<file path="config.mk">
export PLATFORM = ihp-sg13g2
export DESIGN_NAME = bcd_serial_adder
export DESIGN_NICKNAME = d
export VERILOG_FILES = /design/src/rtl/bcd_pkg.sv /design/src/rtl/bcd_digit_cell.sv /design/src/rtl/bcd_serial_adder.sv
export SDC_FILE = /design/constraint.sdc
export NUM_CORES = 1
export LEC_CHECK = 0
export ABC_CLOCK_PERIOD_IN_PS = 1600
export BUFFER_PORTS_ARGS = -buffer_cell sg13g2_buf_2
export CAP_MARGIN = 20
export CELL_PAD_IN_SITES_DETAIL_PLACEMENT = 1
export CELL_PAD_IN_SITES_GLOBAL_PLACEMENT = 1
export CORE_MARGIN = 24
export CORE_UTILIZATION = 40
export CTS_CLUSTER_SIZE = 6
export DETAILED_ROUTE_END_ITERATION = 16
export PLACE_DENSITY = 0.79
export SYNTH_ARGS = -nofsm -noshare
export SYNTH_HDL_FRONTEND = slang
export SYNTH_HIERARCHICAL = 1
export SYNTH_SLANG_ARGS = --single-unit
</file>
<file path="constraint.sdc">
create_clock -name clk -period 1.6 [get_ports clk]
set_clock_uncertainty 0.15 [all_clocks]
set_input_delay 0.32 -clock clk [delete_from_list [all_inputs] [get_ports clk]]
set_output_delay 0.32 -clock clk [all_outputs]
set_load 0.03 [all_outputs]
</file>
<file path="src/rtl/bcd_pkg.sv">
// ============================================================================
// Module      : bcd_pkg
// Description : Shared constants, FSM state type and digit helper for the
//               digit-serial BCD adder.
// Revision    : 1.0 - initial release
// ============================================================================
`default_nettype none

package bcd_pkg;

   localparam int BCD_DIGIT_W   = 4;
   localparam int BCD_MAX_DIGIT = 9;
   localparam int BCD_CORR      = 6;

   typedef enum logic [1:0] {
      IDLE = 2'd0,
      RUN  = 2'd1,
      DONE = 2'd2
   } bcd_state_t;

   // A nibble is a legal BCD digit only in the range 0..9.
   function automatic logic bcd_invalid(input logic [BCD_DIGIT_W-1:0] d);
      return d > BCD_DIGIT_W'(BCD_MAX_DIGIT);
   endfunction

endpackage : bcd_pkg

`default_nettype wire

</file>
<file path="src/rtl/bcd_digit_cell.sv">
// ============================================================================
// Module      : bcd_digit_cell
// Description : Combinational single-digit decimal-corrected adder cell, with
//               optional 9's-complement operand path (macro BCD_SUB_EN).
// Revision    : 1.0 - initial release
// ============================================================================
`default_nettype none

module bcd_digit_cell
   import bcd_pkg::*;
(
   input  logic [BCD_DIGIT_W-1:0] a_dig,
   input  logic [BCD_DIGIT_W-1:0] b_dig,
   input  logic                   carry_in,
   input  logic                   sub,
   output logic [BCD_DIGIT_W-1:0] sum,
   output logic                   carry_out,
   output logic                   invalid
);

   logic [BCD_DIGIT_W-1:0] w_bv;
   logic [BCD_DIGIT_W:0]   w_raw;
   logic                   w_gt9;

`ifdef BCD_SUB_EN
   // 9's complement wraps modulo 16 for out-of-range b digits.
   assign w_bv = sub ? (BCD_DIGIT_W'(BCD_MAX_DIGIT) - b_dig) : b_dig;
`else
   logic w_sub_unused;
   assign w_sub_unused = sub;
   assign w_bv         = b_dig;
`endif

   assign w_raw = {1'b0, a_dig} + {1'b0, w_bv} + {{BCD_DIGIT_W{1'b0}}, carry_in};
   assign w_gt9 = w_raw > (BCD_DIGIT_W+1)'(BCD_MAX_DIGIT);

   assign sum       = w_gt9 ? (w_raw[BCD_DIGIT_W-1:0] + BCD_DIGIT_W'(BCD_CORR))
                            : w_raw[BCD_DIGIT_W-1:0];
   assign carry_out = w_gt9;
   assign invalid   = bcd_invalid(a_dig) | bcd_invalid(b_dig);

endmodule : bcd_digit_cell

`default_nettype wire

</file>
<file path="src/rtl/bcd_serial_adder.sv">
// ============================================================================
// Module      : bcd_serial_adder
// Description : Digit-serial multi-digit BCD adder with start/done handshake;
//               optional subtraction enabled by macro BCD_SUB_EN.
// Revision    : 1.0 - initial release
// ============================================================================
`default_nettype none

module bcd_serial_adder
   import bcd_pkg::*;
#(
   parameter int DIGITS = 4
)(
   input  logic                          clk,
   input  logic                          rst,
   input  logic                          start,
   input  logic [BCD_DIGIT_W*DIGITS-1:0] a,
   input  logic [BCD_DIGIT_W*DIGITS-1:0] b,
   input  logic                          cin,
   input  logic                          sub,
   output logic [BCD_DIGIT_W*DIGITS-1:0] s,
   output logic                          cout,
   output logic                          busy,
   output logic                          done,
   output logic                          err
);

   localparam int c_data_w = BCD_DIGIT_W * DIGITS;
   localparam int c_idx_w  = $clog2(DIGITS + 1);
   localparam logic [c_idx_w-1:0] c_last_idx = c_idx_w'(DIGITS - 1);

   bcd_state_t              r_state;
   logic [c_data_w-1:0]     r_a;
   logic [c_data_w-1:0]     r_b;
   logic [c_data_w-1:0]     r_res;
   logic                    r_sub;
   logic                    r_carry;
   logic                    r_err_acc;
   logic [c_idx_w-1:0]      r_idx;

   logic                    w_sub_req;
   logic [BCD_DIGIT_W-1:0]  w_cell_sum;
   logic                    w_cell_cout;
   logic                    w_cell_inv;
   logic [c_data_w-1:0]     w_a_next;
   logic [c_data_w-1:0]     w_b_next;
   logic [c_data_w-1:0]     w_res_next;

`ifdef BCD_SUB_EN
   assign w_sub_req = sub;
`else
   logic w_sub_unused;
   assign w_sub_unused = sub;
   assign w_sub_req    = 1'b0;
`endif

   bcd_digit_cell u_cell (
      .a_dig     (r_a[BCD_DIGIT_W-1:0]),
      .b_dig     (r_b[BCD_DIGIT_W-1:0]),
      .carry_in  (r_carry),
      .sub       (r_sub),
      .sum       (w_cell_sum),
      .carry_out (w_cell_cout),
      .invalid   (w_cell_inv)
   );

   // Operands drain towards digit 0; results enter at the top so that after
   // DIGITS shifts digit 0 sits in the low nibble.
   generate
      if (DIGITS == 1) begin : g_single
         assign w_a_next   = '0;
         assign w_b_next   = '0;
         assign w_res_next = w_cell_sum;
      end else begin : g_multi
         assign w_a_next   = {{BCD_DIGIT_W{1'b0}}, r_a[c_data_w-1:BCD_DIGIT_W]};
         assign w_b_next   = {{BCD_DIGIT_W{1'b0}}, r_b[c_data_w-1:BCD_DIGIT_W]};
         assign w_res_next = {w_cell_sum, r_res[c_data_w-1:BCD_DIGIT_W]};
      end
   endgenerate

   always_ff @(posedge clk) begin
      if (rst) begin
         r_state   <= IDLE;
         r_a       <= '0;
         r_b       <= '0;
         r_res     <= '0;
         r_sub     <= 1'b0;
         r_carry   <= 1'b0;
         r_err_acc <= 1'b0;
         r_idx     <= '0;
         s         <= '0;
         cout      <= 1'b0;
         err       <= 1'b0;
         busy      <= 1'b0;
         done      <= 1'b0;
      end else begin
         done <= 1'b0;
         case (r_state)
            IDLE: begin
               if (start) begin
                  r_a       <= a;
                  r_b       <= b;
                  r_sub     <= w_sub_req;
                  r_carry   <= w_sub_req ? 1'b1 : cin;
                  r_idx     <= '0;
                  r_err_acc <= 1'b0;
                  busy      <= 1'b1;
                  r_state   <= RUN;
               end
            end
            RUN: begin
               r_a       <= w_a_next;
               r_b       <= w_b_next;
               r_res     <= w_res_next;
               r_carry   <= w_cell_cout;
               r_err_acc <= r_err_acc | w_cell_inv;
               r_idx     <= r_idx + c_idx_w'(1);
               if (r_idx == c_last_idx) begin
                  r_state <= DONE;
               end
            end
            DONE: begin
               s       <= r_res;
               cout    <= r_carry;
               err     <= r_err_acc;
               done    <= 1'b1;
               busy    <= 1'b0;
               r_state <= IDLE;
            end
            default: begin
               busy    <= 1'b0;
               r_state <= IDLE;
            end
         endcase
      end
   end

endmodule : bcd_serial_adder

`default_nettype wire

</file>
==> impl_metrics.ini, run 1 <==
[placement]
routabilityCongestion = 0.5198
place_area_sq_um = 8148
dp_hpwl_mm = 11.49
portBuffers = 55

[critical_path]
cp_max_fo = 7
end_kind = register
path_cells = a21o_1 > buf_1 > a21o_1 > nor4_1 > o21ai_1 > nand4_1 > nand2_1 > a21oi_1
rr_worst_depth = 8
crit_path_top_delay_cell = dfrbpq_1
arrival_ns = 1.55
crit_top_cell = a21o_1
critPathKind = reg -> reg
critPathLaunch = r_carry
critPathRequiredTime_ns = 1.66
reg2reg_to = r_res[15]
slowest_delay_ns = 0.22
reg2reg_from = r_carry
rrSetupSlack_ns = 0.11
critPathLaunchType = register
worstSetupEndpoint = r_res[15]

[die]
taps = 0
chipHeight_um = 182.7
die_w_um = 182.7
die_area_sq_um = 33390
core_area_sq_um = 17270
start_util_pct = 42.04
boundaryPins = 57
rows = 34

[global_route]
antenna_found_initial = 0
grt_overflow_total = 0
grt_max_degree = 17
grt_usage_pct = 6.202
grt_pass1_vias = 3808
grt_pass1_wl_mm = 24.24

[clocking]
cts_resized = 0
cts_buffer_depth = 2
clk_pin_slew_worst_paths_ns = 0.04
cts_sinks = 75
worstSkewPairLatency_ns = 0.33
cts_tree = done
cts_htree_levels = 4
cts-root-buf = buf_4
cts_inserted_buffers = 17

[final_layout]
multi_input_area_sq_um = 2811
area_delta_synth_final_pct = 18.42
fillCellCount = 1230
final_nets = 653
layout_common_cells = nand2_1 (96), a21oi_1 (75), dfrbpq_1 (75), tiehi (75), buf_2 (61)
drive_gt1_share_pct = 13.89
layout_commonest_cell = nand2_1
register_area_sq_um = 3674
final_util_pct = 49.78
design_area_sq_um = 8598
n_antenna_cell = 0

[synthesis]
netlist_area_sq_um = 7261
syn_avg_cell_area_sq_um = 16.35
syn_inst = 444
yosys_warnings = 4

[flow_run]
drv_cap = 0

[sta]
post-route-period-util_pct = 93.32
finalSetupViolations = 0
clock.fmax_ghz = 0.6698
tightest_slew_ns = 0.2923
period_minus_slack_ns = 1.493
setup-tns-final_ns = 0
hold_viol_final = 0
drv_fanout = 1
slew_violations = 0
relSlewSlack_pct = 88.34

[power_and_ir_drop]
total_power_mw = 4.390
irDropWorstVdd_mv = 6.857
p_leak_nw = 514.6
power.density_nw_per_um2 = 510.5

[drt]
wl_per_cell_um = 23.78
routed_wl_mm = 14.72
vias = 3482
dr.pass1.iters = 4
final_antenna_net_count = 0
drc = 0
drt_iter0_markers = 241
viasPerCell = 5.625

[hold_path]
hp-start = a[3]
hold_depth = 3
min_path_type = in -> reg

[run_status]
status = finished, violations left
violations = fanout limit
per-layer routing:
metal,up-vias,track usage [%],wire length [um]
Metal3,53,9.411,6110
Metal1,1862,-,-
Metal2,1567,16.07,8331
Metal5,-,0,0
Metal4,0,0.08020,279
what timing repair did:
action | CTS | global route
hold buffers | 0 | 1
hold endpoints to repair | 0 | 1
setup endpoints to repair | 0 | 1
setup buffers | 0 | 2
worst max-delay path: cells and delay by family (launching register included):
family	cells	cell delay, ns
AOI/OAI and AO/OA	4	0.52
buffers and inverters	1	0.15
DFF	1	0.22
and+or+nand+nor	3	0.32
metrics by stage:
stage / worst slack [ns] / std cells / hold slack (ns)
floorplan: 0.2872 / 518 / 0.1145
global placement: 0.1514 / 594 / 0.1319
detailed placement: 0.1072 / 594 / 0.1399
CTS: 0.09735 / 616 / 0.005742
global route: -0.007707 / 619 / 0.002755
finish: 0.1069 / 619 / 0.01698
how the worst min path moves through the flow:
stage               slack (ns)         to
floorplan                 0.11  r_err_acc
global placement          0.13       s[1]
detailed placement        0.14  r_err_acc
CTS                      0.006    r_b[11]
global route             0.003     r_b[2]
finish                    0.02     r_a[3]
area by class of cell:
| class | instances | share of cell area (%) |
|---|---|---|
| multi-input cells | 300 | 32.69 |
| clock inverters | 5 | 0.3165 |
| tie cells | 75 | 6.330 |
| flip-flops and latches | 75 | 42.73 |
| clock buffers | 17 | 4.558 |
| inverters | 29 | 1.836 |
| repair buffers | 118 | 11.54 |
report_power, final:
part	internal, mW	total (mW)	switching (mW)
clock network	0.762	1.28	0.522
logic	0.164	0.422	0.258
registers	2.64	2.68	0.0453
flip-flops by register name, indices dropped and copies added (netlist names):
name       flops
r_a           16
r_b           16
r_res         16
s             16
r_idx          3
r_state        2
busy           1
cout           1
done           1
err            1
r_carry        1
r_err_acc      1
(Power assumes the default switching activity.)
==> inputs of run 2 (changes only) <==
Settings changed: ABC_CLOCK_PERIOD_IN_PS 1600 to 1500.
Clock period 1.6 ns to 1.5 ns, I/O delays scaled along.
==> run 2 against run 1 <==
- sequential power increased by 7%
- count of clock-buffer cells in the layout unchanged
- cell count is 3.4% higher
- highest routed layer unchanged
- flip-flop and latch count did not move
- via count increased by 3.6%
- sequential share of layout area down 1.9 points
- maximum frequency rose by 5.0%
- global-route usage is 0.12 points higher
- the run still ends with fanout limit unresolved
- critical path depth unchanged
==> impl_metrics.ini, run 2 (same netlist as run 1, synthesis figures left out) <==
[sta]
finalSetupViolations = 0
drv_fanout = 1
relSlewSlack_pct = 89.98
grt_setup_unrepaired = yes
hold_viol_final = 0
setup-tns-final_ns = 0
post-route-period-util_pct = 94.83
tightest_slew_ns = 0.2513
holdWs_ns = 0.01589
slew_violations = 0
period_minus_slack_ns = 1.422
clock.fmax_ghz = 0.7030
setup_ws_ns = 0.07756

[clocking]
worstSkewPairLatency_ns = 0.33
cts_buffer_depth = 2
clk_pin_slew_worst_paths_ns = 0.03
cts_tree = done
cts_sinks = 75
cts_inserted_buffers = 17
cts_htree_levels = 4
cts-root-buf = buf_4

[die]
boundaryPins = 57
core_area_sq_um = 17270
die_w_um = 182.7
die_area_sq_um = 33390
start_util_pct = 42.04
taps = 0
chipHeight_um = 182.7
rows = 34

[final_layout]
n_antenna_cell = 0
final_nets = 674
fillCellCount = 1213
drive_gt1_share_pct = 15.31
final_util_pct = 52.06
finalNonFillerCells = 640
layout_commonest_cell = nand2_1
layout_common_cells = nand2_1 (96), a21oi_1 (75), tiehi (75)
design_area_sq_um = 8992
area_delta_synth_final_pct = 23.84

[drt]
vias = 3608
wl_per_cell_um = 24.01
drc = 0
routed_wl_mm = 15.37
viasPerCell = 5.638
final_antenna_net_count = 0
dr.pass1.iters = 5
drt_iter0_markers = 168

[power_and_ir_drop]
pwr-share-seq_pct = 60.7
power_frac_clock_pct = 28.6
p_comb_share_pct = 10.6
p_leak_nw = 498.1
total_power_mw = 4.716
swShare_pct = 18.52
power.density_nw_per_um2 = 524.5
irDropWorstVdd_mv = 5.758
switching_power_mw = 0.8736
p_int_mw = 3.842

[critical_path]
critPathLaunch = r_carry
critPathKind = reg -> reg
critPathLaunchType = register
rrSetupSlack_ns = 0.08
rr_worst_depth = 8
arrival_ns = 1.47
reg2reg_to = r_res[14]
worstSetupEndpoint = r_res[14]
critPathRequiredTime_ns = 1.54
end_kind = register
cp_max_fo = 7
reg2reg_from = r_carry

[global_route]
grt_usage_pct = 6.322
grt_overflow_total = 0
grt_pass1_wl_mm = 24.60
antenna_found_initial = 0
grt_pass1_vias = 3829
grt_max_degree = 17

[placement]
routabilityCongestion = 0.5150
dp_cells = 594
portBuffers = 55
place_area_sq_um = 8192
dp_hpwl_mm = 11.73
place_ws_ns = 0.03862

[hold_path]
hp-start = a[7]
min_path_type = in -> reg

[run_status]
violations = fanout limit
status = finished, violations left

[flow_run]
drv_cap = 0
==> run 2: cell types whose count changed in the layout (fill, tap and decap cells not counted), sizes merged <==
cell	change
buf	+1
dlygate4sd3	+20
==> run 2: critical path, stage by stage (launching register included) <==
cell and delay [ns]:
dfrbpq_1 0.21, or2_2 0.19, buf_1 0.11, a21oi_1 0.11
o21ai_1 0.10, a221oi_1 0.15, or4_1 0.14, nand2_1 0.06
a21oi_1 0.08
==> run 2: how the worst min path moves through the flow <==
stage | to | slack (ns) | cells past startpoint
after global routing | r_a[15] | 0.001 | 2
final | r_a[7] | 0.02 | 3
after detailed placement | r_err_acc | 0.14 | 2
after floorplan | r_err_acc | 0.11 | 2
after CTS | r_a[7] | 0.001 | 3
after global placement | s[1] | 0.13 | 2
==> run 2: area by class of cell <==
| type | instances | area, sq um | share of cell area (%) |
|---|---|---|---|
| flip-flops and latches | 75 | 3676 | 40.88 |
| multi-input cells | 300 | 2825 | 31.42 |
| tie cells | 75 | 544.3 | 6.053 |
| clock inverters | 5 | 27.22 | 0.3027 |
| inverters | 29 | 157.9 | 1.755 |
| clock buffers | 17 | 391.9 | 4.358 |
| repair buffers | 139 | 1370 | 15.23 |
==> run 2: layer usage <==
| layer | vias to the layer above | track usage [%] | wire length [um] |
|---|---|---|---|
| Metal1 | 1904 | - | - |
| Metal2 | 1650 | 16.70 | 8779 |
| Metal3 | 54 | 9.328 | 6188 |
| Metal4 | 0 | 0.1069 | 399 |
| Metal5 | - | 0 | 0 |
==> run 2: timing repair <==
item	CTS	global route
hold endpoints to repair	20	1
setup endpoints to repair	0	4
hold buffers	20	1
setup buffers	0	3
resized for setup	0	4
==> run 2: power by group through the flow <==
stage / clock network (mW) / registers, mW / logic, mW
global placement: 0 / 2.89 / 0.431
CTS: 1.39 / 2.86 / 0.485
floorplan: 0 / 2.87 / 0.375
global route: 1.46 / 2.87 / 0.562
finish: 1.35 / 2.86 / 0.501
detailed placement: 0 / 2.89 / 0.451
